### config.mk
export PLATFORM = ihp-sg13g2
export DESIGN_NAME = rgb_led_scheduler
export DESIGN_NICKNAME = d
export VERILOG_FILES = /design/src/rtl/rgb_led_scheduler_pkg.sv /design/src/rtl/rgb_led_scheduler_tick_gen.sv /design/src/rtl/rgb_led_scheduler.sv
export SDC_FILE = /design/constraint.sdc
export NUM_CORES = 1
export LEC_CHECK = 0
export ABC_AREA = 1
export CAP_MARGIN = 40
export CORE_MARGIN = 20
export CORE_UTILIZATION = 25
export CTS_BUF_LIST = sg13g2_buf_4 sg13g2_buf_8
export DETAILED_ROUTE_END_ITERATION = 6
export DONT_BUFFER_PORTS = 1
export GPL_TIMING_DRIVEN = 0
export HOLD_SLACK_MARGIN = 0.08
export PLACE_DENSITY = 0.37
export SYNTH_ARGS = -nofsm -noshare
export SYNTH_HDL_FRONTEND = slang
export SYNTH_SLANG_ARGS = --single-unit
export TNS_END_PERCENT = 30
### constraint.sdc
create_clock -name sclk -period 4 [get_ports sclk]
set_clock_uncertainty 0.2 [all_clocks]
set_input_delay 0.8 -clock sclk [delete_from_list [all_inputs] [get_ports sclk]]
set_output_delay 0.8 -clock sclk [all_outputs]
set_load 0.02 [all_outputs]
### src/rtl/rgb_led_scheduler_pkg.sv
// led_pkg: display modes, RGB channel offsets and one-hot mode indicator encodings
package led_pkg;
  typedef enum logic [1:0] {OFF, STATIC, BREATHE, CHASE} mode_e;
  localparam int R_OFS = 0;
  localparam int G_OFS = 1;
  localparam int B_OFS = 2;
  localparam int NUM_RGB = 4;
  localparam logic [3:0] LED_OFF = 4'b0001;
  localparam logic [3:0] LED_STATIC = 4'b0010;
  localparam logic [3:0] LED_BREATHE = 4'b0100;
  localparam logic [3:0] LED_CHASE = 4'b1000;
  function automatic logic [3:0] mode_led(mode_e m);
    return m == OFF ? LED_OFF : m == STATIC ? LED_STATIC : m == BREATHE ? LED_BREATHE : LED_CHASE;
  endfunction
endpackage

### src/rtl/rgb_led_scheduler_tick_gen.sv
// tick_gen: animation tick (sclk, resetn, clr restarts, slow passes every 4th tick) -> tick pulse
module tick_gen #(
  parameter int TICK_DIV = 390625
) (
  input  logic sclk,
  input  logic resetn,
  input  logic clr,
  input  logic slow,
  output logic tick
);
  localparam int W = $clog2(TICK_DIV);
  logic [W-1:0] pre_q;
  logic [1:0] sub_q;
  logic raw;
  assign raw = pre_q == W'(TICK_DIV - 1);
  assign tick = raw & (~slow | sub_q == 2'd3);
  always_ff @(posedge sclk or negedge resetn) begin
    if (!resetn) begin
      pre_q <= '0;
      sub_q <= '0;
    end else if (clr) begin
      pre_q <= '0;
      sub_q <= '0;
    end else begin
      pre_q <= raw ? '0 : pre_q + W'(1);
      sub_q <= raw ? sub_q + 2'd1 : sub_q;
    end
  end
endmodule

### src/rtl/rgb_led_scheduler.sv
// rgb_led_scheduler: button-driven mode/brightness control and shared-counter PWM (sclk, resetn, sw, btn -> led one-hot, rgb_out 12 channels)
module rgb_led_scheduler
  import led_pkg::*;
#(
  parameter int PWM_BITS = 8,
  parameter int TICK_DIV = 390625,
  parameter int BRIGHT_STEP = 32,
  parameter int BRIGHT_RST = 128
) (
  input  logic                   sclk,
  input  logic                   resetn,
  input  logic [3:0]             sw,
  input  logic [3:0]             btn,
  output logic [3:0]             led,
  output logic [3*NUM_RGB-1:0]   rgb_out
);
  mode_e mode_q, mode_d;
  logic [3:0] btn_q, press;
  logic [PWM_BITS-1:0] bright_q, bright_d, pwm_q, level_q, breathe_duty;
  logic [PWM_BITS:0] up_sum, dn_diff;
  logic [2*PWM_BITS-1:0] prod;
  logic [PWM_BITS-1:0] led_duty [NUM_RGB];
  logic [3*NUM_RGB-1:0] rgb_d;
  logic [1:0] pos_q;
  logic dir_q, nxt, prv, chg, tick;
  assign press = btn & ~btn_q;
  assign nxt = press[0] & ~press[1];
  assign prv = press[1] & ~press[0];
  assign chg = nxt | prv;
  assign mode_d = nxt ? mode_e'(mode_q + 2'd1) : prv ? mode_e'(mode_q - 2'd1) : mode_q;
  assign up_sum = {1'b0, bright_q} + (PWM_BITS+1)'(BRIGHT_STEP);
  // both operands are below 2^PWM_BITS, so the top bit of the difference is the borrow
  assign dn_diff = {1'b0, bright_q} - (PWM_BITS+1)'(BRIGHT_STEP);
  assign bright_d = (press[2] & ~press[3]) ? (up_sum[PWM_BITS] ? '1 : up_sum[PWM_BITS-1:0]) :
                    (press[3] & ~press[2]) ? (dn_diff[PWM_BITS] ? '0 : dn_diff[PWM_BITS-1:0]) : bright_q;
  assign prod = (2*PWM_BITS)'(level_q) * (2*PWM_BITS)'(bright_q);
  assign breathe_duty = prod[2*PWM_BITS-1:PWM_BITS];
  tick_gen #(.TICK_DIV(TICK_DIV)) u_tick (
    .sclk(sclk), .resetn(resetn), .clr(chg), .slow(sw[3]), .tick(tick)
  );
  always_comb begin
    rgb_d = '0;
    for (int i = 0; i < NUM_RGB; i++) begin
      led_duty[i] = mode_q == STATIC ? bright_q : mode_q == BREATHE ? breathe_duty :
                    (mode_q == CHASE && pos_q == 2'(i)) ? bright_q : '0;
      rgb_d[3*i+R_OFS] = sw[0] & (pwm_q < led_duty[i]);
      rgb_d[3*i+G_OFS] = sw[1] & (pwm_q < led_duty[i]);
      rgb_d[3*i+B_OFS] = sw[2] & (pwm_q < led_duty[i]);
    end
  end
  always_ff @(posedge sclk or negedge resetn) begin
    if (!resetn) begin
      mode_q <= OFF;
      led <= LED_OFF;
      btn_q <= 4'b1111;
      bright_q <= PWM_BITS'(BRIGHT_RST);
      pwm_q <= '0;
      level_q <= '0;
      dir_q <= 1'b0;
      pos_q <= '0;
      rgb_out <= '0;
    end else begin
      btn_q <= btn;
      mode_q <= mode_d;
      led <= mode_led(mode_d);
      bright_q <= bright_d;
      pwm_q <= pwm_q + PWM_BITS'(1);
      rgb_out <= rgb_d;
      if (chg) begin
        level_q <= '0;
        dir_q <= 1'b0;
        pos_q <= '0;
      end else if (tick) begin
        // dir_q = 1 means counting down; the endpoints bounce so 255 is followed by 254
        if (mode_q == BREATHE) begin
          level_q <= dir_q ? (level_q == '0 ? PWM_BITS'(1) : level_q - PWM_BITS'(1)) :
                             (level_q == '1 ? level_q - PWM_BITS'(1) : level_q + PWM_BITS'(1));
          dir_q <= dir_q ? (level_q != '0) : (level_q == '1);
        end
        if (mode_q == CHASE) pos_q <= pos_q + 2'd1;
      end
    end
  end
endmodule

==> metrics.yaml, run 1 <==
min_path:
  hold_path.class: "reg2reg"
synthesis:
  synth_top_area_frac: 0.298
  synth_top_area_cell: "dfrbpq_1"
  synth_most_common_cell: "nand2_1"
  synth.avg_cell_area_sq_um: 11.7
  ys_ff_latch: 66
  ys_types: 35
  yosysWarnings: 1
  yosys_most_used_dff: "dfrbpq_1"
  syn_inst: 926
  ys_top_cells_by_count: "187 x nand2_1, 131 x inv_1, 104 x nor2_1"
  synth_area_sq_mm: 0.0109
  synth_area_leaders: "dfrbpq_1 30%, nand2_1 12%, nor2_1 6.9%"
  syn-num-nets: 936
  ys_seq_area_frac: 0.298
layout:
  syn_to_final_growth_pct: 5.35
  fin_cells: 970
  fin_util: 0.270
  drive_gt1_frac: 0.135
  antenna_cells: 0
  final_area_sq_mm: 0.0114
  fillers: 3004
  fin_nets: 968
place:
  dp.cells: 938
  place.gp.congestion: 0.459
  port_buffers: 0
  dp_hpwl_um: 17700
  placed_area_sq_mm: 0.0109
critical_path:
  critPathMaxFanout: 8
  crit_buf_inv: 8
  cp-end-kind: "register"
  cp_slowest_stage_delay_ns: 0.26
  critPathMostFrequentCell: "nand3_1"
  cp.arrival_ns: 3.27
  path_delay_family: "simple AND/OR/NAND/NOR gates"
  cp.required_ns: 3.90
  startpoint_type: "register"
  cp_slowest_cell: "dfrbpq_1"
  crit_type: "reg2reg"
floorplan:
  die_area_sq_mm: 0.0617
  start_util: 0.256
  rows: 54
  ios: 26
  nWellTaps: 0
  die_x_um: 248
  coreArea_sq_mm: 0.0424
  die_h_um: 248
timing:
  finalCritPeriodShare: 0.841
  period_minus_slack_ns: 3.37
  setup_violations: 0
  tightest_slew_ns: 0.438
  final-max-slew-violation-count: 0
  fanout_violations: 1
  setup_tns_ns: 0
  hold_violations: 0
  max_freq_mhz: 297
  slew_headroom: 0.825
  rsz0062_at_grt: "no"
cts:
  cts_buffers: 17
  path_clk_slew_ns: 0.03
  root_buffer: "buf_8"
  cts_setup_buffers: 0
  clk_latency_ns: 0.23
  htreeDepth: 4
  cts.sinks: 66
  clockBufferDepth: 2
  cts_tree: "done"
grt:
  grt_start_max_net_pins: 67
  grt_util_all_layers: 0.0490
  grt_first_pass_wirelength_um: 35200
  overflow: 0
  grt_pass1_vias: 5788
  antenna_found_initial: 0
routing:
  ant_nets: 0
  via_per_inst: 5.68
  wl_per_cell_um: 22.5
  drc_errors: 0
  drt_wl_total_um: 21800
  drt_iter0_markers: 179
  drt-pass1-iter-count: 4
  vias: 5513
outcome:
  violations: "fanout limit"
  status: "finished with violations"
flow_run:
  drv_cap: 0
power:
  vdd_drop_max_uv: 6650
  p_leak_nw: 1970
  pwr_density_cell_mw_per_mm2: 380
## power breakdown
group | switching (W) | internal (W)
Combinational | 0.00164 | 0.00101
Sequential | 0.0000856 | 0.00108
Clock | 0.000215 | 0.000320
## layer usage
metal | share of wire | global-route usage | up-vias | routed length (um)
Metal1 | - | - | 3026 | -
Metal2 | 0.51 | 0.112 | 2461 | 11200
Metal3 | 0.48 | 0.0864 | 26 | 10400
Metal4 | 0.0077 | 0 | 0 | 167
Metal5 | 0 | 0 | - | 0
## cell type report
cell class / instances / area (sq um) / area share
clock buffers: 17 / 401 / 0.0350
clock inverters: 14 / 76.2 / 0.00666
flip-flops and latches: 66 / 3230 / 0.283
inverters: 154 / 925 / 0.0809
multi-input cells: 684 / 6260 / 0.547
repair buffers: 13 / 103 / 0.00904
plain buffers: 22 / 441 / 0.0385
## logic make-up (layout without fill, tap and decap cells)
family                 after synthesis  count (layout)  share of synthesized area
buffers and inverters              176             220                      0.126
AO/OA/AOI/OAI                      123             123                      0.111
AND/OR/NAND/NOR                    502             502                      0.386
XOR/XNOR                            59              59                     0.0789
flip-flops                          66              66                      0.298
## tightest hold or removal path: stages (launching register included)
cell	delay [ns]
dfrbpq_1	0.17
a21oi_1	0.04
nor2_1	0.03
## final timing paths
path,from,to,slack [ns],depth (start not counted)
setup / recovery,bright_q[5]$_DFFE_PN0P_,rgb_out[10]$_DFF_PN0_,0.63,31
hold / removal,u_tick.sub_q[1]$_DFFE_PN0P_,u_tick.sub_q[1]$_DFFE_PN0P_,0.09,2
setup reg to reg,bright_q[5]$_DFFE_PN0P_,rgb_out[10]$_DFF_PN0_,0.63,31
hold reg to reg,u_tick.sub_q[1]$_DFFE_PN0P_,u_tick.sub_q[1]$_DFFE_PN0P_,0.09,2
max in group asynchronous,resetn,u_tick.pre_q[7]$_DFF_PN0_,3.08,0
min in group asynchronous,resetn,rgb_out[0]$_DFF_PN0_,0.48,0
## cells in the final DEF, fill, tap and decap left out, types with 15 or more instances in the layout
master,count
nor2_1,104
nand2_1,187
nand2_2,48
dfrbpq_1,66
inv_1,145
nand3_1,77
o21ai_1,45
a22oi_1,15
nor3_1,22
a21oi_1,49
buf_1,16
xnor2_1,51
buf_8,24
nor2b_1,18
inv_2,19
## timing repair
action | in CTS | in global routing
resized for setup | 0 | 0
endpoints found under the hold margin | 1 | 0
hold buffers | 1 | 0
## flip-flops by register name, summed over array words and instances (netlist names)
register	flops
u_tick.sub_q	2
dir_q	1
pos_q	2
led	4
bright_q	4
mode_q	2
pwm_q	8
rgb_out	12
level_q	8
u_tick.pre_q	19
btn_q	4
## through the flow
step,worst slack [ns],total power (W),hold slack [ns]
2_1_floorplan,1.31,0.00332,0.0456
4_1_cts,0.557,0.00441,0.0879
3_5_place_dp,0.567,0.00385,0.0625
5_1_grt,0.168,0.00479,0.108
3_3_place_gp,0.680,0.00383,0.0653
6_report,0.635,0.00435,0.0850
Note: power is estimated with default switching activity, not from simulation.
==> run 2, diff against run 1 <==
PLACE_DENSITY = 0.38   (was 0.37)
clock period = 2.7 ns   (was 4 ns; I/O delays follow)
==> metrics.yaml, run 2 (synthesized netlist as in run 1, its figures left out) <==
critical_path:
  crit_buf_inv: 6
  cp.arrival_ns: 2.99
  endpoint: "rgb_out[11]$_DFF_PN0_"
  cp.required_ns: 2.60
  critPathMaxFanout: 8
  r2r_slack_ns: -0.39
  crit_type: "reg2reg"
  cp_slowest_stage_delay_ns: 0.18
  cp-end-kind: "register"
  startpoint_type: "register"
  crit_start: "level_q[2]$_DFFE_PN0P_"
  reg2reg_to: "rgb_out[11]$_DFF_PN0_"
  cp_slowest_cell: "dfrbpq_1"
  crit_cells: 32
  critPathMostFrequentCell: "nand2_2"
  path_delay_family: "simple AND/OR/NAND/NOR gates"
  reg2reg_depth: 32
  r2r-start: "level_q[2]$_DFFE_PN0P_"
cts:
  cts_tree: "done"
  path_clk_slew_ns: 0.03
  cts_buffers: 17
  clk_latency_ns: 0.23
  htreeDepth: 4
  cts.sinks: 66
  clockBufferDepth: 2
  root_buffer: "buf_8"
timing:
  finalCritPeriodShare: 1.14
  hold_violations: 0
  max_freq_mhz: 324
  period_minus_slack_ns: 3.09
  slew_headroom: 0.850
  worst_slack_ns: -0.389
  rsz0062_at_grt: "yes"
  worst_hold_slack_ns: 0.0833
  tightest_slew_ns: 0.377
  final-max-slew-violation-count: 0
  setup_violations: 12
  fanout_violations: 1
floorplan:
  coreArea_sq_mm: 0.0424
  die_h_um: 248
  die_x_um: 248
  nWellTaps: 0
  die_area_sq_mm: 0.0617
  ios: 26
  start_util: 0.256
  rows: 54
min_path:
  min-delay-start: "u_tick.sub_q[1]$_DFFE_PN0P_"
  hold_path.class: "reg2reg"
layout:
  antenna_cells: 0
  layout_common_cells: "165 x nand2_1, 141 x inv_1, 93 x nor2_1"
  reg.largest.list: "u_tick.pre_q (19), rgb_out (12)"
  largest_register_ffs: 19
  fin_nets: 1039
  drive_gt1_frac: 0.191
  mostFrequentLayoutCell: "nand2_1"
  fin_util: 0.291
  top_register: "u_tick.pre_q"
  syn_to_final_growth_pct: 13.8
  fillers: 3028
  regArea_sq_mm: 0.00324
  multi_input_area_sq_mm: 0.00643
grt:
  grt_pass1_vias: 5993
  grt_first_pass_wirelength_um: 35700
  grt_util_all_layers: 0.0498
  grt_start_max_net_pins: 67
  antenna_found_initial: 0
  overflow: 0
place:
  port_buffers: 0
  dp_hpwl_um: 17400
  place.gp.congestion: 0.459
routing:
  ant_nets: 0
  drc_errors: 0
  drt-pass1-iter-count: 4
  drt_iter0_markers: 177
  vias: 5775
  wl_per_cell_um: 21.6
  drt_wl_total_um: 22500
  via_per_inst: 5.55
outcome:
  violations: "fanout limit, setup timing"
  status: "finished with violations"
flow_run:
  drv_cap: 0
## run 2: cell type report
type / count / area share
Inverter: 154 / 0.0760
Multi-Input combinational cell: 684 / 0.520
Clock buffer: 17 / 0.0324
Timing Repair Buffer: 85 / 0.0687
Clock inverter: 14 / 0.00617
Sequential cell: 66 / 0.262
Buffer: 21 / 0.0338
## run 2: metal layers
| layer | routed length [um] | part of all wire | track usage | vias to the layer above |
|---|---|---|---|---|
| Metal4 | 394 | 0.018 | 0.00142 | 2 |
| Metal5 | 1 | 0.000045 | 0 | - |
| Metal3 | 10700 | 0.47 | 0.0883 | 55 |
| Metal1 | - | - | - | 3166 |
| Metal2 | 11400 | 0.51 | 0.112 | 2552 |
## run 2: metrics by stage
stage | area, sq um | TNS, ns | instances | setup WS [ns]
floorplan | 10900 | 0 | 926 | 0.0121
global placement | 10900 | -6.63 | 926 | -0.491
global route | 12400 | -8.63 | 1041 | -0.756
finish | 12400 | -4.39 | 1041 | -0.389
CTS | 12100 | -4.53 | 1024 | -0.413
detailed placement | 10900 | -10.72 | 938 | -0.763
## run 2: worst register-to-register path: cells and delay by family, from the launching register on
kind | cells | stage delay [ns]
AOI/OAI and AO/OA | 1 | 0.11
DFF | 1 | 0.18
buffers and inverters | 6 | 0.48
and+or+nand+nor | 22 | 1.64
xor gates and xnor gates | 3 | 0.32
## run 2: how the worst min path moves through the flow
stage	to	slack [ns]	cells after the start
2_1_floorplan	u_tick.pre_q[0]$_DFF_PN0_	0.05	1
4_1_cts	u_tick.sub_q[1]$_DFFE_PN0P_	0.09	2
6_report	u_tick.sub_q[1]$_DFFE_PN0P_	0.08	2
5_1_grt	u_tick.sub_q[1]$_DFFE_PN0P_	0.11	2
3_5_place_dp	u_tick.pre_q[0]$_DFF_PN0_	0.07	1
3_3_place_gp	u_tick.pre_q[0]$_DFF_PN0_	0.06	1
## run 2: what timing repair did
action                                  CTS  global route
gates cloned                              0             0
gates resized for setup                  47            34
setup buffers                            54            18
endpoints found under the setup margin   15            17
hold buffers                              1             0
pin swaps                                41            28
hold endpoints to repair                  1             0
Power of run 2 is left out: the tool's default activity adds up to more than one toggle a clock period on the data nets, which glitch-free logic cannot reach.
